**src/rtl/serial_tx_if.sv**
```systemverilog
// serial_tx_if: parallel word handshake into the frame serializer.
// Master drives data/valid, slave returns ready.
interface serial_tx_if #(
  parameter int DATA_W = 8
);
  logic [DATA_W-1:0] tx_data;
  logic              tx_valid;
  logic              tx_ready;

  modport master (
    output tx_data,
    output tx_valid,
    input  tx_ready
  );

  modport slave (
    input  tx_data,
    input  tx_valid,
    output tx_ready
  );
endinterface

```
**src/rtl/serial_tx.sv**
```systemverilog
// serial_tx: start bit, DATA_W bits LSB first, stop bit; DIV clocks per bit.
// Define SERIAL_TX_PARITY_EN to add an even parity bit before the stop bit.
module serial_tx #(
  parameter int DATA_W = 8,
  parameter int DIV    = 4
) (
  input  logic        clk,
  input  logic        rstn,
  serial_tx_if.slave  bus,
  output logic        sout,
  output logic        busy,
  output logic        done
);

  localparam int DCW = (DIV > 1) ? $clog2(DIV) : 1;
  localparam int BCW = $clog2(DATA_W + 1);
  localparam logic [DCW-1:0] DIV_LAST = DCW'(DIV - 1);
  localparam logic [BCW-1:0] BIT_LAST = BCW'(DATA_W - 1);

  typedef enum logic [2:0] {
    IDLE,
    START,
    DATA,
`ifdef SERIAL_TX_PARITY_EN
    PAR,
`endif
    STOP
  } state_t;

  state_t              r_state;
  logic [DCW-1:0]      r_div;
  logic [BCW-1:0]      r_bit;
  logic [DATA_W-1:0]   r_shift;
  logic                r_sout;
  logic                r_ready;
  logic                r_busy;
  logic                r_done;

  state_t              w_state_nxt;
  logic [DCW-1:0]      w_div_nxt;
  logic [BCW-1:0]      w_bit_nxt;
  logic [DATA_W-1:0]   w_shift_nxt;
  logic                w_sout_nxt;
  logic                w_done_nxt;
  logic                w_div_end;

`ifdef SERIAL_TX_PARITY_EN
  logic                r_par;
  logic                w_par_nxt;
`endif

  assign w_div_end    = (r_div == DIV_LAST);
  assign bus.tx_ready = r_ready;
  assign sout         = r_sout;
  assign busy         = r_busy;
  assign done         = r_done;

  always_comb begin
    w_state_nxt = r_state;
    w_div_nxt   = r_div;
    w_bit_nxt   = r_bit;
    w_shift_nxt = r_shift;
    w_done_nxt  = 1'b0;
`ifdef SERIAL_TX_PARITY_EN
    w_par_nxt   = r_par;
`endif
    unique case (r_state)
      IDLE: begin
        if (bus.tx_valid && r_ready) begin
          w_state_nxt = START;
          w_div_nxt   = '0;
          w_bit_nxt   = '0;
          w_shift_nxt = bus.tx_data;
`ifdef SERIAL_TX_PARITY_EN
          w_par_nxt   = ^bus.tx_data;
`endif
        end
      end
      START: begin
        if (w_div_end) begin
          w_state_nxt = DATA;
          w_div_nxt   = '0;
        end else begin
          w_div_nxt   = r_div + DCW'(1);
        end
      end
      DATA: begin
        if (w_div_end) begin
          w_div_nxt   = '0;
          w_shift_nxt = r_shift >> 1;
          w_bit_nxt   = r_bit + BCW'(1);
          if (r_bit == BIT_LAST) begin
`ifdef SERIAL_TX_PARITY_EN
            w_state_nxt = PAR;
`else
            w_state_nxt = STOP;
`endif
          end
        end else begin
          w_div_nxt   = r_div + DCW'(1);
        end
      end
`ifdef SERIAL_TX_PARITY_EN
      PAR: begin
        if (w_div_end) begin
          w_state_nxt = STOP;
          w_div_nxt   = '0;
        end else begin
          w_div_nxt   = r_div + DCW'(1);
        end
      end
`endif
      STOP: begin
        if (w_div_end) begin
          w_state_nxt = IDLE;
          w_div_nxt   = '0;
          w_done_nxt  = 1'b1;
        end else begin
          w_div_nxt   = r_div + DCW'(1);
        end
      end
      default: begin
        w_state_nxt = IDLE;
      end
    endcase
  end

  // Line level is registered from the next state so sout changes with it.
  always_comb begin
    w_sout_nxt = 1'b1;
    unique case (w_state_nxt)
      START:   w_sout_nxt = 1'b0;
      DATA:    w_sout_nxt = w_shift_nxt[0];
`ifdef SERIAL_TX_PARITY_EN
      PAR:     w_sout_nxt = w_par_nxt;
`endif
      default: w_sout_nxt = 1'b1;
    endcase
  end

  always_ff @(posedge clk or negedge rstn) begin
    if (!rstn) begin
      r_state <= IDLE;
      r_div   <= '0;
      r_bit   <= '0;
      r_shift <= '0;
      r_sout  <= 1'b1;
      r_ready <= 1'b1;
      r_busy  <= 1'b0;
      r_done  <= 1'b0;
    end else begin
      r_state <= w_state_nxt;
      r_div   <= w_div_nxt;
      r_bit   <= w_bit_nxt;
      r_shift <= w_shift_nxt;
      r_sout  <= w_sout_nxt;
      r_ready <= (w_state_nxt == IDLE);
      r_busy  <= (w_state_nxt != IDLE);
      r_done  <= w_done_nxt;
    end
  end

`ifdef SERIAL_TX_PARITY_EN
  always_ff @(posedge clk or negedge rstn) begin
    if (!rstn) begin
      r_par <= 1'b0;
    end else begin
      r_par <= w_par_nxt;
    end
  end
`endif

endmodule
```
**src/flat_wrapper.sv**
```systemverilog
// flat-port wrapper written by rule: the top's interface ports become plain ports
module serial_tx_flat 
#(
  parameter int DATA_W = 8,
  parameter int DIV    = 4
)
  (clk, rstn, sout, busy, done, bus_tx_data, bus_tx_valid, bus_tx_ready);
  serial_tx_if #(.DATA_W(DATA_W)) bus_i ();
  input  logic clk;
  input  logic rstn;
  output logic sout;
  output logic busy;
  output logic done;
  input wire logic [$bits(bus_i.tx_data)-1:0] bus_tx_data;
  input wire logic [$bits(bus_i.tx_valid)-1:0] bus_tx_valid;
  output wire logic [$bits(bus_i.tx_ready)-1:0] bus_tx_ready;
  assign bus_i.tx_data = bus_tx_data;
  assign bus_i.tx_valid = bus_tx_valid;
  assign bus_tx_ready = bus_i.tx_ready;
  serial_tx #(.DATA_W(DATA_W), .DIV(DIV)) u_core (.clk(clk), .rstn(rstn), .bus(bus_i), .sout(sout), .busy(busy), .done(done));
endmodule
```
**config.mk**
```make
export PLATFORM = ihp-sg13g2
export DESIGN_NAME = serial_tx_flat
export DESIGN_NICKNAME = d
export VERILOG_FILES = /design/src/rtl/serial_tx_if.sv /design/src/rtl/serial_tx.sv /design/src/flat_wrapper.sv
export SDC_FILE = /design/constraint.sdc
export NUM_CORES = 1
export LEC_CHECK = 0
export ABC_AREA = 1
export CAP_MARGIN = 25
export CORE_ASPECT_RATIO = 0.7
export CORE_MARGIN = 20
export CORE_UTILIZATION = 30
export DETAILED_ROUTE_END_ITERATION = 16
export DONT_BUFFER_PORTS = 1
export PLACE_DENSITY = 0.5
export RECOVER_POWER = 50
export SYNTH_ARGS = -nofsm -noshare
export SYNTH_HDL_FRONTEND = slang
export SYNTH_SLANG_ARGS = --single-unit
```
**constraint.sdc**
```tcl
create_clock -name clk -period 0.94 [get_ports clk]
set_input_delay 0.188 -clock clk [delete_from_list [all_inputs] [get_ports clk]]
set_output_delay 0.188 -clock clk [all_outputs]
set_load 0.02 [all_outputs]
```
**ihp-sg13g2_excerpts/config.mk**
```make
# From ihp-sg13g2/config.mk (excerpt)
# A value set with ?= is a default, which the design's own settings replace.
export DONT_USE_CELLS += \
sg13g2_lgcp_1 \
sg13g2_sighold \
sg13g2_slgcp_1 \
sg13g2_dfrbp_2
export MIN_ROUTING_LAYER    ?= Metal2
export MAX_ROUTING_LAYER    ?= Metal5
```
**ihp-sg13g2_excerpts/tech.lef**
```lef
# From ihp-sg13g2/lef/sg13g2_tech.lef (excerpt)
LAYER Metal1
  TYPE ROUTING ;
  DIRECTION HORIZONTAL ;
  PITCH 0.42 ;
  WIDTH 0.16 ;
END Metal1
LAYER Metal2
  TYPE ROUTING ;
  DIRECTION VERTICAL ;
  PITCH 0.48 ;
  WIDTH 0.20 ;
END Metal2
LAYER Metal3
  TYPE ROUTING ;
  DIRECTION HORIZONTAL ;
  PITCH 0.42 ;
  WIDTH 0.20 ;
END Metal3
LAYER Metal4
  TYPE ROUTING ;
  DIRECTION VERTICAL ;
  PITCH 0.48 ;
  WIDTH 0.20 ;
END Metal4
LAYER Metal5
  TYPE ROUTING ;
  DIRECTION HORIZONTAL ;
  PITCH 0.42 ;
  WIDTH 0.20 ;
END Metal5
# From ihp-sg13g2/lef/sg13g2_stdcell.lef (excerpt)
SITE CoreSite
  CLASS CORE ;
  SIZE 0.48 BY 3.78 ;
END CoreSite
```
**ihp-sg13g2_excerpts/setRC.tcl**
```tcl
# From ihp-sg13g2/setRC.tcl (excerpt)
# kohm/um and pF/um, for estimates until the routed wires are extracted.
set_layer_rc -layer Metal2 -resistance 2.53519E-03 -capacitance 1.69121E-04
set_layer_rc -layer Metal3 -resistance 1.54329E-03 -capacitance 1.82832E-04
set_layer_rc -layer Metal4 -resistance 6.31424E-04 -capacitance 1.66454E-04
set_layer_rc -layer Metal5 -resistance 6.84051E-04 -capacitance 8.57431E-05
set_wire_rc -signal -resistance 2.07259E-03 -capacitance 1.73072E-04
set_wire_rc -clock -resistance 2.48603E-03 -capacitance 1.44812E-04
```
**ihp-sg13g2_excerpts/cells.lib**
```liberty
/* Excerpt of the cell library that the flow read, with its values unchanged. It holds, for a
   selection of cell families, the type with the most instances after synthesis (run 1). It also
   covers part of the worst setup path after layout (run 1). Delay tables are given for some arcs of
   that path, cut to the rows and columns near its slews and loads. Where several tables fit an
   arc's edges, the slowest sets its delay; tables that set no delay on this path are left out.
   Everything else is left out. */
/* ihp-sg13g2/lib/sg13g2_stdcell_typ_1p20V_25C.lib */
library (sg13g2_stdcell_typ_1p20V_25C) {
  delay_model : table_lookup;
  capacitive_load_unit (1,pf);
  leakage_power_unit : "1pW";
  time_unit : "1ns";
  voltage_unit : "1V";
  nom_temperature : 25;
  nom_voltage : 1.2;
  operating_conditions (sg13g2_stdcell_typ_1p20V_25C) {
    process : 1;
    temperature : 25;
    voltage : 1.2;
  }
  lu_table_template (TIMING_DELAY_7x7ds1) {
    variable_1 : input_net_transition;
    variable_2 : total_output_net_capacitance;
  }
  cell (sg13g2_a22oi_1) {
    area : 10.8486;
    pin (Y) {
      direction : "output";
      function : "!((A1*A2)+(B1*B2))";
      timing () {
        related_pin : "A1";
        timing_sense : negative_unate;
        timing_type : combinational;
        when : "(A2 * B1)";
        cell_fall (TIMING_DELAY_7x7ds1) {
          index_1 ("0.0186, 0.0966");
          index_2 ("0.001, 0.0234, 0.039");
          values ( \
            "0.0444888, 0.13967, 0.203851", \
            "0.0760862, 0.181709, 0.246306" \
          );
        }
      }
    }
    pin (A1) {
      direction : "input";
      capacitance : 0.00310361;
      rise_capacitance : 0.00308057;
      fall_capacitance : 0.00312665;
    }
    pin (A2) {
      direction : "input";
      capacitance : 0.00309569;
      rise_capacitance : 0.00314706;
      fall_capacitance : 0.00304433;
    }
    pin (B1) {
      direction : "input";
      capacitance : 0.00303787;
      rise_capacitance : 0.00317505;
      fall_capacitance : 0.0029007;
    }
    pin (B2) {
      direction : "input";
      capacitance : 0.00301539;
      rise_capacitance : 0.00307879;
      fall_capacitance : 0.002952;
    }
  }
  cell (sg13g2_buf_1) {
    area : 7.2576;
    pin (X) {
      direction : "output";
      function : "A";
      timing () {
        related_pin : "A";
        timing_sense : positive_unate;
        timing_type : combinational;
        cell_rise (TIMING_DELAY_7x7ds1) {
          index_1 ("0.0186, 0.0966, 0.174");
          index_2 ("0.001, 0.0234, 0.039");
          values ( \
            "0.0497009, 0.115315, 0.158891", \
            "0.0829743, 0.149228, 0.192875", \
            "0.103788, 0.170779, 0.214343" \
          );
        }
      }
    }
    pin (A) {
      direction : "input";
      capacitance : 0.00226339;
      rise_capacitance : 0.00229273;
      fall_capacitance : 0.00223405;
    }
  }
  cell (sg13g2_dfrbpq_1) {
    area : 48.9888;
    cell_leakage_power : 510.516;
    pin (Q) {
      direction : "output";
      function : "IQ";
    }
    pin (CLK) {
      direction : "input";
      capacitance : 0.00276968;
      rise_capacitance : 0.00296935;
      fall_capacitance : 0.00253673;
    }
    pin (D) {
      direction : "input";
      capacitance : 0.00141962;
      rise_capacitance : 0.00140953;
      fall_capacitance : 0.00142972;
    }
    pin (RESET_B) {
      direction : "input";
      capacitance : 0.00508666;
      rise_capacitance : 0.00509659;
      fall_capacitance : 0.00507838;
    }
    ff (IQ,IQN) {
      clear : "RESET_B'";
      clocked_on : "CLK";
      next_state : "D";
    }
  }
  cell (sg13g2_dfrbpq_2) {
    area : 50.8032;
    pin (Q) {
      direction : "output";
      function : "IQ";
      timing () {
        related_pin : "CLK";
        timing_sense : non_unate;
        timing_type : rising_edge;
        cell_fall (TIMING_DELAY_7x7ds1) {
          index_1 ("0.0186, 0.0966");
          index_2 ("0.001, 0.0468");
          values ( \
            "0.166796, 0.229169", \
            "0.204373, 0.266674" \
          );
        }
      }
    }
    pin (CLK) {
      direction : "input";
      capacitance : 0.00277906;
      rise_capacitance : 0.00297907;
      fall_capacitance : 0.00254571;
    }
    pin (D) {
      direction : "input";
      capacitance : 0.00142328;
      rise_capacitance : 0.00141333;
      fall_capacitance : 0.00143324;
    }
    pin (RESET_B) {
      direction : "input";
      capacitance : 0.00513072;
      rise_capacitance : 0.00514108;
      fall_capacitance : 0.00512209;
    }
    ff (IQ,IQN) {
      clear : "RESET_B'";
      clocked_on : "CLK";
      next_state : "D";
    }
  }
  cell (sg13g2_inv_1) {
    area : 5.4432;
    cell_leakage_power : 63.0032;
    pin (Y) {
      direction : "output";
      function : "!(A)";
    }
    pin (A) {
      direction : "input";
      capacitance : 0.00286745;
      rise_capacitance : 0.0029192;
      fall_capacitance : 0.00281571;
    }
  }
  cell (sg13g2_inv_2) {
    area : 7.2576;
    pin (Y) {
      direction : "output";
      function : "!(A)";
      timing () {
        related_pin : "A";
        timing_sense : negative_unate;
        timing_type : combinational;
        cell_rise (TIMING_DELAY_7x7ds1) {
          index_1 ("0.0186, 0.0966");
          index_2 ("0.001, 0.0468, 0.078");
          values ( \
            "0.0178818, 0.0843021, 0.127549", \
            "0.0336635, 0.126716, 0.171697" \
          );
        }
      }
    }
    pin (A) {
      direction : "input";
      capacitance : 0.00567488;
      rise_capacitance : 0.0057764;
      fall_capacitance : 0.00557335;
    }
  }
  cell (sg13g2_nand2_1) {
    area : 7.2576;
    cell_leakage_power : 81.2456;
    pin (Y) {
      direction : "output";
      function : "!(A*B)";
      timing () {
        related_pin : "A";
        timing_sense : negative_unate;
        timing_type : combinational;
        cell_fall (TIMING_DELAY_7x7ds1) {
          index_1 ("0.0186, 0.0966");
          index_2 ("0.001, 0.0234, 0.039");
          values ( \
            "0.0301493, 0.124142, 0.187883", \
            "0.0529312, 0.165599, 0.230177" \
          );
        }
      }
    }
    pin (A) {
      direction : "input";
      capacitance : 0.00288593;
      rise_capacitance : 0.00292764;
      fall_capacitance : 0.00284422;
    }
    pin (B) {
      direction : "input";
      capacitance : 0.00297812;
      rise_capacitance : 0.00309603;
      fall_capacitance : 0.0028602;
    }
  }
  cell (sg13g2_nor2_1) {
    area : 7.2576;
    cell_leakage_power : 82.9235;
    pin (Y) {
      direction : "output";
      function : "!(A+B)";
    }
    pin (A) {
      direction : "input";
      capacitance : 0.00304068;
      rise_capacitance : 0.00301218;
      fall_capacitance : 0.00306918;
    }
    pin (B) {
      direction : "input";
      capacitance : 0.00291906;
      rise_capacitance : 0.00299277;
      fall_capacitance : 0.00284534;
    }
  }
  cell (sg13g2_nor2_2) {
    area : 10.8864;
    pin (Y) {
      direction : "output";
      function : "!(A+B)";
      timing () {
        related_pin : "A";
        timing_sense : negative_unate;
        timing_type : combinational;
        cell_rise (TIMING_DELAY_7x7ds1) {
          index_1 ("0.0186, 0.0966, 0.174");
          index_2 ("0.0234, 0.039");
          values ( \
            "0.106203, 0.15156", \
            "0.136898, 0.183051", \
            "0.16073, 0.209575" \
          );
        }
      }
    }
    pin (A) {
      direction : "input";
      capacitance : 0.00580332;
      rise_capacitance : 0.0057576;
      fall_capacitance : 0.00584904;
    }
    pin (B) {
      direction : "input";
      capacitance : 0.00560432;
      rise_capacitance : 0.00575112;
      fall_capacitance : 0.00545751;
    }
  }
  cell (sg13g2_o21ai_1) {
    area : 9.072;
    cell_leakage_power : 126.64;
    pin (Y) {
      direction : "output";
      function : "!((A1+A2)*B1)";
      timing () {
        related_pin : "B1";
        timing_sense : negative_unate;
        timing_type : combinational;
        when : "(!A1 * A2)";
        cell_rise (TIMING_DELAY_7x7ds1) {
          index_1 ("0.0186, 0.0966");
          index_2 ("0.001, 0.0234");
          values ( \
            "0.0262113, 0.103863", \
            "0.049992, 0.147256" \
          );
        }
      }
    }
    pin (A1) {
      direction : "input";
      capacitance : 0.00337155;
      rise_capacitance : 0.00346418;
      fall_capacitance : 0.00327892;
    }
    pin (A2) {
      direction : "input";
      capacitance : 0.0033406;
      rise_capacitance : 0.00352754;
      fall_capacitance : 0.00315366;
    }
    pin (B1) {
      direction : "input";
      capacitance : 0.00320963;
      rise_capacitance : 0.00329962;
      fall_capacitance : 0.00311964;
    }
  }
}
```
# Word-level counts from Yosys, hierarchy flattened
# Index checks and enable logic that the tools add are counted.
# word_totals
register_bits	21
inputBits	11
out_inout_bits	4
wordCells	47
# classes
addsub	2
eq_ne	9
n_mux	18
reduce_logical	9
# ops
operator	n
2-to-1 mux 8 bit	2
case mux 8 bit (2 select lines)	1
2-to-1 mux 3 bit	5
case mux 3 bit (4 select lines)	1
equality test 3 x 2 -> 1 bit (second input constant)	3
2-to-1 mux 4 bit	2
case mux 4 bit (2 select lines)	1
equality test 3 x 1 -> 1 bit (second input constant)	2
zero test 3 bit	2
adder 4 x 1 -> 4 bit (second input constant)	1
equality test 4 x 3 -> 1 bit (second input constant)	1
2-to-1 mux 2 bit	2
!= test 2 x 1 -> 1 bit (second input constant)	2
case mux 2 bit (2 select lines)	1
nonzero test 2 bit	2
AND reduction 3 bit	1
nonzero test 3 bit	1
OR reduction 3 bit	1
adder 2 x 1 -> 2 bit (second input constant)	1
equality test 2 bit (second input constant)	1
2-to-1 mux 1 bit	2
case mux 1 bit (2 select lines)	1
AND reduction 2 bit	1
logical AND 1 bit	1

# Depth between registers and ports, before layout
# Gate-level depths: netlist (run 1).
# logic_depth
ltp_word	6
mapped_depth	8
ltp_nobuf	8

# Worst setup path before layout (run 1)
# Ideal clock, no wire load.
# synth_timing
kind	register to register
start	reg u_core.r_state[0]
end	reg u_core.r_bit[2]
setup_ns	0.122
t_arrival_ns	0.681
required_time_ns	0.818
path_slack_ns	0.137
stages_incl_launch_ff	8
n_path_buf	1
period_less_slack_ns	0.803
path_cell_list	dfrbpq_1 nor2_2 inv_2 nor2_2 buf_8 nor2_2 a21oi_2 o21ai_1
# synth_between
elab_chain_len	3
elab_cells_between_ends	7
classes_between	eq/ne: 3; mux: 1; reduce/logical: 3
# synth_lines
element	line	text
start: declaration	serial_tx.sv:30	state_t r_state;
start signal: assignment	serial_tx.sv:152	r_state <= w_state_nxt;
equality test 3 x 2 -> 1 bit or zero test 3 bit (tied branches)	serial_tx.sv:67	unique case (r_state)
!= test 2 x 1 -> 1 bit (no source line) or nonzero test 2 bit (tied branches)	--	
AND reduction 3 bit (no source line)	--	
end signal: assignment	serial_tx.sv:154	r_bit <= w_bit_nxt;
end: declaration	serial_tx.sv:32	logic [BCW-1:0] r_bit;
# Several ways; a longest one is shown, not always the timed one.
# A chain may end at the register's enable or synchronous reset.

# Final worst setup path (run 1)
# layout_timing
start	reg u_core.r_state[0]
end	reg u_core.r_shift[4]
# layout_between
elab_chain_len	3
elab_cells_between_ends	7
classes_between	eq/ne: 3; mux: 1; reduce/logical: 3
# layout_lines
element	line	text
equality test 3 x 2 -> 1 bit or zero test 3 bit (tied branches)	serial_tx.sv:67	
!= test 2 x 1 -> 1 bit (no source line) or nonzero test 2 bit (tied branches)	--	
AND reduction 3 bit (no source line)	--	
end signal: assignment	serial_tx.sv:155	r_shift <= w_shift_nxt;
end: declaration	serial_tx.sv:33	logic [DATA_W-1:0] r_shift;
# Several ways; a longest one is shown, not always the timed one.

# Cells and area after synthesis (run 1), for the excerpt's cell types
# synth_cells_by_type
cell	n	area_um2
dfrbpq_1	20	979.8
o21ai_1	12	108.9
nand2_1	12	87.1
inv_1	11	59.9
nor2_1	8	58.1
nor2_2	6	65.3
a22oi_1	6	65.1
inv_2	4	29.0
types not in the excerpt (8)	20	215.9
all cells	99	1669.0

# Worst setup path after layout (run 1), arc by arc
# With extracted wires. A load is pins plus wire; the timer also models wire resistance, so a delay can differ from the table's value at that load.
# layout_launch
kind	register to register
launch_clk_at_ns	0.1872
# layout_path_arcs
cell	arc	edges	wire_delay_in_ns	input_slew_ns	load_cap_pF	arc_delay_ns	t_out_ns
dfrbpq_2	CLK -> Q	rise -> fall	0.0000	0.0407	0.0262	0.2116	0.3989
inv_2	A -> Y	fall -> rise	0.0002	0.0525	0.0077	0.0361	0.4352
nand2_1	A -> Y	rise -> fall	0.0000	0.0285	0.0064	0.0563	0.4916
nor2_2	A -> Y	fall -> rise	0.0001	0.0501	0.0376	0.1597	0.6513
buf_1	A -> X	rise -> rise	0.0007	0.1688	0.0104	0.1305	0.7825
a22oi_1	A1 -> Y	rise -> fall	0.0001	0.0546	0.0052	0.0780	0.8606
o21ai_1	B1 -> Y	fall -> rise	0.0001	0.0644	0.0034	0.0499	0.9106
# layout_path_end
t_arrival_ns	0.9106
required_time_ns	0.9989
path_slack_ns	0.0883

==> metrics.md, run 1 <==
| Metric | Value |
|---|---|
| Vias in the first global route | `758` |
| Site Rows | `15` |
| Beginning of the critical path | `u_core.r_state[0]` |
| Nets | `130` |
| Cell area power density | `854.3 mW/mm^2` |
| ANT cells | `0` |
| VDD IR max | `5303 uV` |
| Crit path buf inv count | `2` |
| Top layer in use | `Metal4` |
| Die Y | `102.4 um` |
| Sw power | `0.2092 mW` |
| Critical Path Slowest Stage Cell | `dfrbpq_2` |
| Synthesized flop and latch total | `20` |
| Max-fanout violation count | `0` |
| R2R Path Start | `u_core.r_state[0]` |
| GRT overflow | `0` |
| Routability cong. | `0.4906` |
| Area delta synth->final | `10.00%` |
| Initial antenna violation count | `0` |
| Die footprint | `0.01323 mm^2` |
| Pins Over Slew Limit | `0` |
| Core footprint | `0.005035 mm^2` |
| Post-route total power | `1.569 mW` |
| Sequential share of power | `73.3%` |
| Worst Path Arrival | `910 ps` |
| Final period util | `90.61%` |
| Syn avg cell area | `16.86 um^2` |
| Fillers | `339` |
| Status | `finished, final reports clean` |
| Fmax | `1174 MHz` |
| Metal3 routed WL | `1582 um` |
| Placed inst area | `0.001720 mm^2` |
| Final Skew | `1.562 ps` |
| Io pins | `15` |
| Clock network power share | `24.4%` |
| Crit-path max FO | `7` |
| Syn nets | `110` |
| Post-Route WL | `2852 um` |
| CTS Hold Bufs | `0` |
| Area of the multi-input gates | `580.6 um^2` |
| Tapcells | `0` |
| Drt pass-1 iters | `4` |
| Clk sink count | `20` |
| Switching share of total power | `13.33%` |
| Critical path's top delay family | `simple AND/OR/NAND/NOR gates` |
| Antenna Violating Nets Remaining | `0` |
| Ys Warns | `1` |
| Post-Syn Area | `0.001669 mm^2` |
| First-pass GRT wire length | `4600 um` |
| Mapped Cells | `99` |
| Max-slew headroom | `93.27%` |
| DRC viols | `0` |
| Critical Path RT | `1000 ps` |
| Worst path max stage delay | `210 ps` |
| CTS H-Tree Depth | `2` |
| Final Hold Fails | `0` |
| Tmin final | `851.7 ps` |
| GRT Total Usage | `3.331%` |
| Crit-path cells | `inv_2 -> nand2_1 -> nor2_2 -> buf_1 -> a22oi_1 -> o21ai_1` |
| CTS clk-pin slew, worst paths | `40 ps` |
| Cell variety after synth | `16` |
| Design area | `0.001836 mm^2` |
| Wl on Metal2 | `1248 um` |
| Metal4 wire length | `22 um` |
| CTS buffer count | `5` |
| Combinational power share | `2.4%` |
| Die X | `129.2 um` |
| Endpoint class of the critical path | `flop` |
| Measured slew at the worst slew-check pin | `168.8 ps` |
| Clock latency on the worst-skew pair | `190 ps` |
| Internal | `1.359 mW` |
| Vias per Instance | `5.897` |
| Worst Setup Start Kind | `flop` |
| Dpl hpwl | `2150 um` |
| Final setup viols | `0` |
| Sequential cell area | `985.2 um^2` |
| Leak Pwr | `203.5 nW` |
| Share of layout cells above drive strength 1 | `25.64%` |
| Root Buffer | `buf_4` |
| Vias | `690` |
| Average wire per standard cell | `24.38 um` |
| Worst Hold Class | `in2async` |
| Initial core utilization | `33.15%` |
| CTS tree | `built` |
| Sequential area share after synthesis | `58.70%` |
| Iter 0 DRT Violations | `44` |
| Pin count of the biggest net entering global routing | `21` |
| Crit Path Class | `reg2reg` |
| Max clock buf depth | `2` |
| Buffers on Ports | `0` |
| MaxCap Viol Count | `0` |
## stage by stage
stage	TNS, ps	util [%]	cells	setup slack [ps]	hold slack (ps)
global route	-21.25	36.47	117	-19.49	80.04
CTS	0	35.60	113	50.70	91.45
detailed placement	0	34.16	108	70.51	289.7
finish	0	36.47	117	88.27	94.59
floorplan	0	-	99	136.7	277.2
global placement	0	34.16	108	56.63	290.5
## layout make-up
class | instances | share of cell area, %
clock buffer | 5 | 3.953
inverter | 15 | 4.842
timing repair buffer | 14 | 5.929
multi-input combinational | 63 | 31.62
sequential | 20 | 53.66
## logic make-up (layout without fill, tap and decap cells)
| family | count (synthesis) | count (layout) | share of synthesized area [%] |
|---|---|---|---|
| DFF | 20 | 20 | 58.70 |
| and+or+nand+nor | 40 | 40 | 21.09 |
| buffers and inverters | 16 | 34 | 6.740 |
| AOI/OAI and AO/OA | 23 | 23 | 13.47 |
## state kept, by name, indices dropped and copies added, names as in the netlist
signal	flops
u_core.r_state	2
u_core.r_shift	8
u_core.sout	1
u_core.bus.tx_ready	1
u_core.r_bit	4
u_core.busy	1
u_core.done	1
u_core.r_div	2
## power groups by stage
stage | Combinational [mW] | Sequential [mW] | Clock (mW)
2_1_floorplan | 0.0300 | 1.16 | 0
3_3_place_gp | 0.0363 | 1.16 | 0
3_5_place_dp | 0.0360 | 1.16 | 0
4_1_cts | 0.0364 | 1.15 | 0.396
5_1_grt | 0.0428 | 1.15 | 0.432
6_report | 0.0372 | 1.15 | 0.382
## synth_stat cells, drive strengths merged
master   n  share of area (%)
inv     15                5.3
nor3     1               0.54
nand2   18                9.1
nand3    3                1.6
dfrbpq  20                 59
a22oi    6                3.9
a21oi    5                3.0
o21ai   12                6.5
nor2    14                7.4
nand4    2                1.3
nor2b    2                1.1
buf      1                1.4
## worst register-to-register path: stages, from the launching register on
cell      delay [ps]
dfrbpq_2         210
inv_2             40
nand2_1           60
nor2_2           160
buf_1            130
a22oi_1           80
o21ai_1           50
## path summary, 6_finish.rpt
path / to / slack, ps / depth (start not counted)
worst max-delay path: u_core.r_shift[4] / 90 / 6
worst min register to register: u_core.r_shift[1] / 300 / 2
worst min-delay path: u_core.r_shift[0] / 90 / 0
min in group clk: u_core.r_shift[7] / 100 / 2
max in group asynchronous: u_core.r_bit[1] / 820 / 0
worst max register to register: u_core.r_shift[4] / 90 / 6
## placed cells by master (no fill, tap or decap)
cell type / Yosys / final
a21oi_1: 4 / 4
inv_2: 4 / 4
dfrbpq_1: 20 / 17
inv_1: 11 / 11
nand3_1: 3 / 3
buf_4: 0 / 5
o21ai_1: 12 / 12
nor2_2: 6 / 7
dfrbpq_2: 0 / 3
nand2_2: 6 / 6
nand2_1: 12 / 12
buf_1: 0 / 10
nor2_1: 8 / 7
a22oi_1: 6 / 6
nor3_1: 1 / 1
nand4_1: 2 / 2
nor2b_1: 2 / 2
a21oi_2: 1 / 1
buf_2: 0 / 4
## per-layer routing
metal / track usage, % / up-vias
Metal5: 0 / -
Metal4: 0 / 0
Metal3: 6.818 / 4
Metal2: 6.420 / 309
Metal1: - / 377
## timing repair
item                       4_1_cts  5_1_grt
gates resized for setup          0        7
setup endpoints to repair        0       13
setup buffers                    0        4
No activity file was read; power rests on OpenSTA's default activity.
==> run 2, diff against run 1 <==
--- a/config.mk
+++ b/config.mk
@@ -10,6 +10,7 @@
 export CORE_ASPECT_RATIO = 0.7
 export CORE_MARGIN = 20
 export CORE_UTILIZATION = 30
+export CTS_BUF_LIST = sg13g2_buf_8
 export DETAILED_ROUTE_END_ITERATION = 16
 export DONT_BUFFER_PORTS = 1
 export PLACE_DENSITY = 0.5
==> metrics.md, run 2 (synthesis gave the netlist of run 1 again) <==
| Metric | Value |
|---|---|
| Final setup viols | `0 (unchanged)` |
| Vias in the first global route | `761 (+0.40%)` |
| Fmax | `1199 MHz (+2.1%)` |
| Max clock buf depth | `2 (unchanged)` |
| Endpoint class of the critical path | `flop` |
| Initial antenna violation count | `0 (unchanged)` |
| Combinational power share | `2.1% (-0.3 points)` |
| Sequential share of power | `64.3% (-9.0 points)` |
| Tmin final | `833.8 ps (-17.89 ps)` |
| Root Buffer | `buf_8` |
| Top flop regs | `u_core.r_shift x8, u_core.r_bit x4` |
| Final Non-Filler Cells | `116 (-0.85%)` |
| Routability cong. | `0.4906 (unchanged)` |
| Worst Setup Start Kind | `flop` |
| Clk sink count | `20 (unchanged)` |
| Cell area power density | `956.6 mW/mm^2 (+12%)` |
| First-pass GRT wire length | `4615 um (+0.33%)` |
| DP Cell Count | `108 (unchanged)` |
| Initial core utilization | `33.15% (unchanged)` |
| Util after Layout | `37.23% (+0.76 points)` |
| Largest Register | `u_core.r_shift` |
| Crit path buf inv count | `2 (unchanged)` |
| Nets | `129 (-0.77%)` |
| Final Hold Fails | `0 (unchanged)` |
| CTS Hold Bufs | `0 (unchanged)` |
| Setup TNS | `0 ps (unchanged)` |
| Status | `finished, final reports clean` |
| Critical path's top delay family | `flip-flops` |
| Vias | `686 (-0.58%)` |
| Final period util | `88.71% (-1.9 points)` |
| CTS clk-pin slew, worst paths | `30 ps (about the same)` |
| Max-slew headroom | `93.37% (+0.10 points)` |
| Dpl hpwl | `2150 um (unchanged)` |
| Measured slew at the worst slew-check pin | `166.2 ps (-2.595 ps)` |
| Max-fanout violation count | `0 (unchanged)` |
| Clock latency on the worst-skew pair | `140 ps (-50 ps)` |
| Average wire per standard cell | `24.10 um (-1.1%)` |
| Buffers on Ports | `0 (unchanged)` |
| Pins Over Slew Limit | `0 (unchanged)` |
| Tapcells | `0 (unchanged)` |
| Post-Route WL | `2796 um (-2.0%)` |
| Critical Path Slowest Stage Cell | `dfrbpq_2` |
| Die X | `129.2 um (unchanged)` |
| Area delta synth->final | `12.28%` |
| CTS H-Tree Depth | `2 (unchanged)` |
| Sw power | `0.2337 mW (+12%)` |
| Die footprint | `0.01323 mm^2 (unchanged)` |
| Core footprint | `0.005035 mm^2 (unchanged)` |
| Die Y | `102.4 um (unchanged)` |
| Site Rows | `15 (unchanged)` |
| Leak Pwr | `202.4 nW (-0.54%)` |
| Vias per Instance | `5.914 (+0.28%)` |
| DRC viols | `0 (unchanged)` |
| Io pins | `15 (unchanged)` |
| Switching share of total power | `13.04% (-0.30 points)` |
| Largest register FFs | `8 (unchanged)` |
| Crit-path max FO | `6 (-1)` |
| RSZ-0062 raised after global routing | `false` |
| GRT Total Usage | `3.331% (unchanged)` |
| VDD IR max | `3633 uV (-31%)` |
| Critical Path RT | `950 ps (-50 ps)` |
| CTS tree | `built` |
| Drt pass-1 iters | `4 (unchanged)` |
| Post-route total power | `1.793 mW (+14%)` |
| ANT cells | `0 (unchanged)` |
| Worst Hold Class | `in2async` |
| Antenna Violating Nets Remaining | `0 (unchanged)` |
| Pin count of the biggest net entering global routing | `21 (unchanged)` |
| Commonest non-fill, non-tap cells in the layout | `17 x dfrbpq_1, 12 x nand2_1, 12 x o21ai_1, 11 x inv_1, 9 x buf_1` |
| Share of layout cells above drive strength 1 | `25.86% (+0.22 points)` |
| Commonest non-fill, non-tap cell in the layout | `dfrbpq_1` |
| CP dominant cell by count | `nor2_2` |
| Crit Path Class | `reg2reg` |
| Internal | `1.559 mW (+15%)` |
| MaxCap Viol Count | `0 (unchanged)` |
| Crit-path cells | `nor2_2 -> inv_2 -> nor2_2 -> buf_1 -> a22oi_1 -> o21ai_1` |
| Worst path max stage delay | `210 ps (about the same)` |
| Worst Path Arrival | `840 ps (-70 ps)` |
| CTS buffer count | `5 (unchanged)` |
| GRT overflow | `0 (unchanged)` |
| Final Skew | `1.278 ps (-0.2842 ps)` |
| Clock network power share | `33.6% (+9.2 points)` |
| Iter 0 DRT Violations | `33 (-25%)` |
run 2: cell count changes in the layout (fill, tap and decap cells not counted):
| cell | delta |
|---|---|
| buf_4 | -5 |
| buf_8 | +5 |
| buf_1 | -1 |
run 2: through the flow:
step	hold WS (ps)	area [um^2]	worst slack (ps)
final	145.1	1874	106.2
after global routing	136.8	1874	3.637
after CTS	144.3	1838	55.50
after detailed placement	289.7	1720	70.51
after global placement	290.5	1720	56.63
after floorplan	277.2	1669	136.7
run 2: timing repair:
action / CTS / global route
setup endpoints to repair: 0 / 11
setup buffers: 0 / 3
resized for setup: 0 / 7
run 2: layout make-up:
class / instances / area [um^2]
timing repair buffer: 13 / 101.6
multi-input combinational: 63 / 580.6
inverter: 15 / 88.91
clock buffer: 5 / 117.9
sequential: 20 / 985.2
fill: 337 / 3161
run 2: power by group through the flow:
stage / logic (mW) / clock network [mW] / registers [mW]
3_5_place_dp: 0.0360 / 0 / 1.16
3_3_place_gp: 0.0363 / 0 / 1.16
6_report: 0.0371 / 0.602 / 1.15
5_1_grt: 0.0430 / 0.656 / 1.15
2_1_floorplan: 0.0300 / 0 / 1.16
4_1_cts: 0.0364 / 0.618 / 1.15
run 2: final timing paths:
kind	slack, ps	cells past startpoint	startpoint	endpoint
min in group clk	150	2	bus_tx_data[7]	u_core.r_shift[7]
worst max register to register	110	6	u_core.r_state[0]	u_core.r_shift[4]
worst max-delay path	110	6	u_core.r_state[0]	u_core.r_shift[4]
worst min-delay path	150	0	rstn	u_core.r_shift[4]
worst min register to register	300	2	u_core.r_shift[1]	u_core.r_shift[1]
max in group asynchronous	770	0	rstn	u_core.busy
run 2: routing by layer:
layer	track usage [%]	routed length (um)
Metal3	6.874	1586
Metal4	0	31
Metal2	6.351	1179
Metal5	0	0
run 2: worst register-to-register path, stage delays in order (launching register included):
cell and delay (ps):
dfrbpq_2 210, nor2_2 80, inv_2 40, nor2_2 120, buf_1 140, a22oi_1 70
o21ai_1 50
==> run 3, diff against run 2 <==
--- a/config.mk
+++ b/config.mk
@@ -7,13 +7,12 @@
 export LEC_CHECK = 0
 export ABC_AREA = 1
 export CAP_MARGIN = 25
-export CORE_ASPECT_RATIO = 0.7
-export CORE_MARGIN = 20
-export CORE_UTILIZATION = 30
+export CORE_AREA = 20 20 83 86
 export CTS_BUF_LIST = sg13g2_buf_8
 export DETAILED_ROUTE_END_ITERATION = 16
+export DIE_AREA = 0 0 103 106
 export DONT_BUFFER_PORTS = 1
-export PLACE_DENSITY = 0.5
+export PLACE_DENSITY = 0.65
 export RECOVER_POWER = 50
 export SYNTH_ARGS = -nofsm -noshare
 export SYNTH_HDL_FRONTEND = slang
==> metrics.md, run 3 (synthesis gave the netlist of run 1 again) <==
| Metric | Value |
|---|---|
| Status | `finished, final reports clean` |
| Clk sink count | `20 (unchanged)` |
| CTS Hold Bufs | `0 (unchanged)` |
| Die footprint | `0.01092 mm^2 (-17%)` |
| Util after Layout | `49.33% (+12 points)` |
| Vias per Instance | `5.903 (-0.19%)` |
| CTS buffer count | `5 (unchanged)` |
| Initial core utilization | `44.23% (+11 points)` |
| Nets | `126 (-2.3%)` |
| Iter 0 DRT Violations | `54 (+64%)` |
| Worst Setup Start Kind | `flop` |
| Commonest non-fill, non-tap cell in the layout | `dfrbpq_1` |
| Worst Hold Class | `in2async` |
| Final Hold Fails | `0 (unchanged)` |
| Pin count of the biggest net entering global routing | `21 (unchanged)` |
| ANT cells | `0 (unchanged)` |
| Dpl hpwl | `1935 um (-10%)` |
| Critical Path Slowest Stage Cell | `dfrbpq_2` |
| Vias in the first global route | `665 (-13%)` |
| Die Y | `106 um (+3.5%)` |
| Io pins | `15 (unchanged)` |
| First-pass GRT wire length | `4176 um (-9.5%)` |
| Antenna Violating Nets Remaining | `0 (unchanged)` |
| Core footprint | `0.003774 mm^2 (-25%)` |
| Max clock buf depth | `2 (unchanged)` |
| Crit-path cells | `nor2_2 -> inv_2 -> nor2_2 -> buf_8 -> a22oi_1 -> o21ai_1` |
| Site Rows | `16 (+1)` |
| Tapcells | `0 (unchanged)` |
| Share of layout cells above drive strength 1 | `23.89% (-2.0 points)` |
| Leak Pwr | `129.6 nW (-36%)` |
| Drt pass-1 iters | `4 (unchanged)` |
| Initial antenna violation count | `0 (unchanged)` |
| Beginning of the critical path | `u_core.r_state[0]` |
| Measured slew at the worst slew-check pin | `167.9 ps (+1.702 ps)` |
| Largest register FFs | `8 (unchanged)` |
| Average wire per standard cell | `22.91 um (-4.9%)` |
| Final period util | `92.19% (+3.5 points)` |
| Internal | `1.560 mW (about the same)` |
| Sw power | `0.2312 mW (-1.1%)` |
| Fmax | `1154 MHz (-3.8%)` |
| Final Skew | `3.712 ps (+2.434 ps)` |
| Die X | `103 um (-20%)` |
| Final setup viols | `0 (unchanged)` |
| R2R Path Start | `u_core.r_state[0]` |
| MaxCap Viol Count | `0 (unchanged)` |
| Commonest non-fill, non-tap cells in the layout | `17 x dfrbpq_1, 12 x nand2_1, 12 x o21ai_1, 11 x inv_1, 9 x buf_1` |
| Clock latency on the worst-skew pair | `140 ps (about the same)` |
| Endpoint class of the critical path | `flop` |
| Cell area power density | `962.5 mW/mm^2 (+0.61%)` |
| Max-slew headroom | `93.31% (about the same)` |
| Top flop regs | `u_core.r_shift x8, u_core.r_bit x4` |
| CP dominant cell by count | `nor2_2` |
| Worst Path Arrival | `870 ps (+30 ps)` |
| Clock network power share | `33.5% (about the same)` |
| Root Buffer | `buf_8` |
| Max-fanout violation count | `0 (unchanged)` |
| CTS tree | `built` |
| CTS clk-pin slew, worst paths | `30 ps (about the same)` |
| Hold slack final | `144.4 ps (-0.7640 ps)` |
| Post-Route WL | `2589 um (-7.4%)` |
| DRC viols | `0 (unchanged)` |
| Critical path's top delay family | `simple AND/OR/NAND/NOR gates` |
| Crit-path max FO | `7 (+1)` |
| VDD IR max | `5279 uV (+45%)` |
| Routability cong. | `0.4881 (-0.51%)` |
| Pins Over Slew Limit | `0 (unchanged)` |
| Worst path max stage delay | `210 ps (about the same)` |
| Sequential share of power | `64.4% (about the same)` |
| Largest Register | `u_core.r_shift` |
| GRT overflow | `0 (unchanged)` |
| GRT Total Usage | `3.689% (+0.36 points)` |
| Buffers on Ports | `0 (unchanged)` |
| Critical Path RT | `940 ps (about the same)` |
| Switching share of total power | `12.91% (-0.13 points)` |
| Vias | `667 (-2.8%)` |
| Crit path buf inv count | `2 (unchanged)` |
| Tmin final | `866.6 ps (+32.73 ps)` |
| Combinational power share | `2.1% (about the same)` |
| CTS H-Tree Depth | `2 (unchanged)` |
| Crit Path Class | `reg2reg` |
| Area delta synth->final | `11.52%` |
## run 3: changes by cell type in the layout (fill, tap and decap cells not counted)
| cell | delta |
|---|---|
| buf_2 | -4 |
| buf_8 | +1 |
## run 3: cell type report
| cell class | instances | area (um^2) |
|---|---|---|
| clock buffers | 5 | 117.9 |
| multi-input cells | 63 | 580.6 |
| repair buffers | 10 | 88.91 |
| flip-flops and latches | 20 | 985.2 |
| inverters | 15 | 88.91 |
| fillers | 220 | 1912 |
## run 3: power by group through the flow
stage / Combinational, mW / Clock [mW] / Sequential [mW]
2_1_floorplan: 0.0300 / 0 / 1.16
3_3_place_gp: 0.0330 / 0 / 1.16
3_5_place_dp: 0.0339 / 0 / 1.16
4_1_cts: 0.0347 / 0.613 / 1.15
5_1_grt: 0.0437 / 0.646 / 1.15
6_report: 0.0381 / 0.600 / 1.15
## run 3: worst paths after layout
check                                          to  depth (start not counted)  slack (ps)
worst min-delay path            u_core.r_state[1]                          0         140
worst max-delay path            u_core.r_shift[2]                          6          70
max in group asynchronous             u_core.busy                          0         770
worst max register to register  u_core.r_shift[2]                          6          70
min in group clk                u_core.r_shift[7]                          2         160
worst min register to register  u_core.r_shift[5]                          2         300
## run 3: per-layer routing
metal   part of all wire, %  wire length (um)  track usage, %  vias up
Metal5                    0                 0               0        -
Metal1                    -                 -               -      370
Metal2                   58              1496           9.655      291
Metal4                 0.31                 8               0        0
Metal3                   42              1084           5.695        6
## run 3: timing repair
action | 4_1_cts | 5_1_grt
setup buffers | 0 | 4
gates resized for setup | 1 | 6
cloned | 0 | 0
endpoints found under the setup margin | 4 | 10
pin swaps | 0 | 5
## run 3: worst register-to-register path, stage by stage (launching register included)
cell	delay [ps]
dfrbpq_2	210
nor2_2	80
inv_2	50
nor2_2	150
buf_8	130
a22oi_1	60
o21ai_1	50
## run 3: per-stage QoR
| step | power [mW] | worst slack (ps) | cell area (um^2) | setup TNS (ps) | instances |
|---|---|---|---|---|---|
| 2_1_floorplan | 1.192 | 136.7 | 1669 | 0 | 99 |
| 3_3_place_gp | 1.194 | 42.98 | 1689 | 0 | 104 |
| 3_5_place_dp | 1.195 | -9.420 | 1689 | -16.22 | 104 |
| 4_1_cts | 1.800 | 5.039 | 1809 | 0 | 109 |
| 5_1_grt | 1.842 | -2.053 | 1862 | -2.053 | 113 |
| 6_report | 1.792 | 73.43 | 1862 | 0 | 113 |
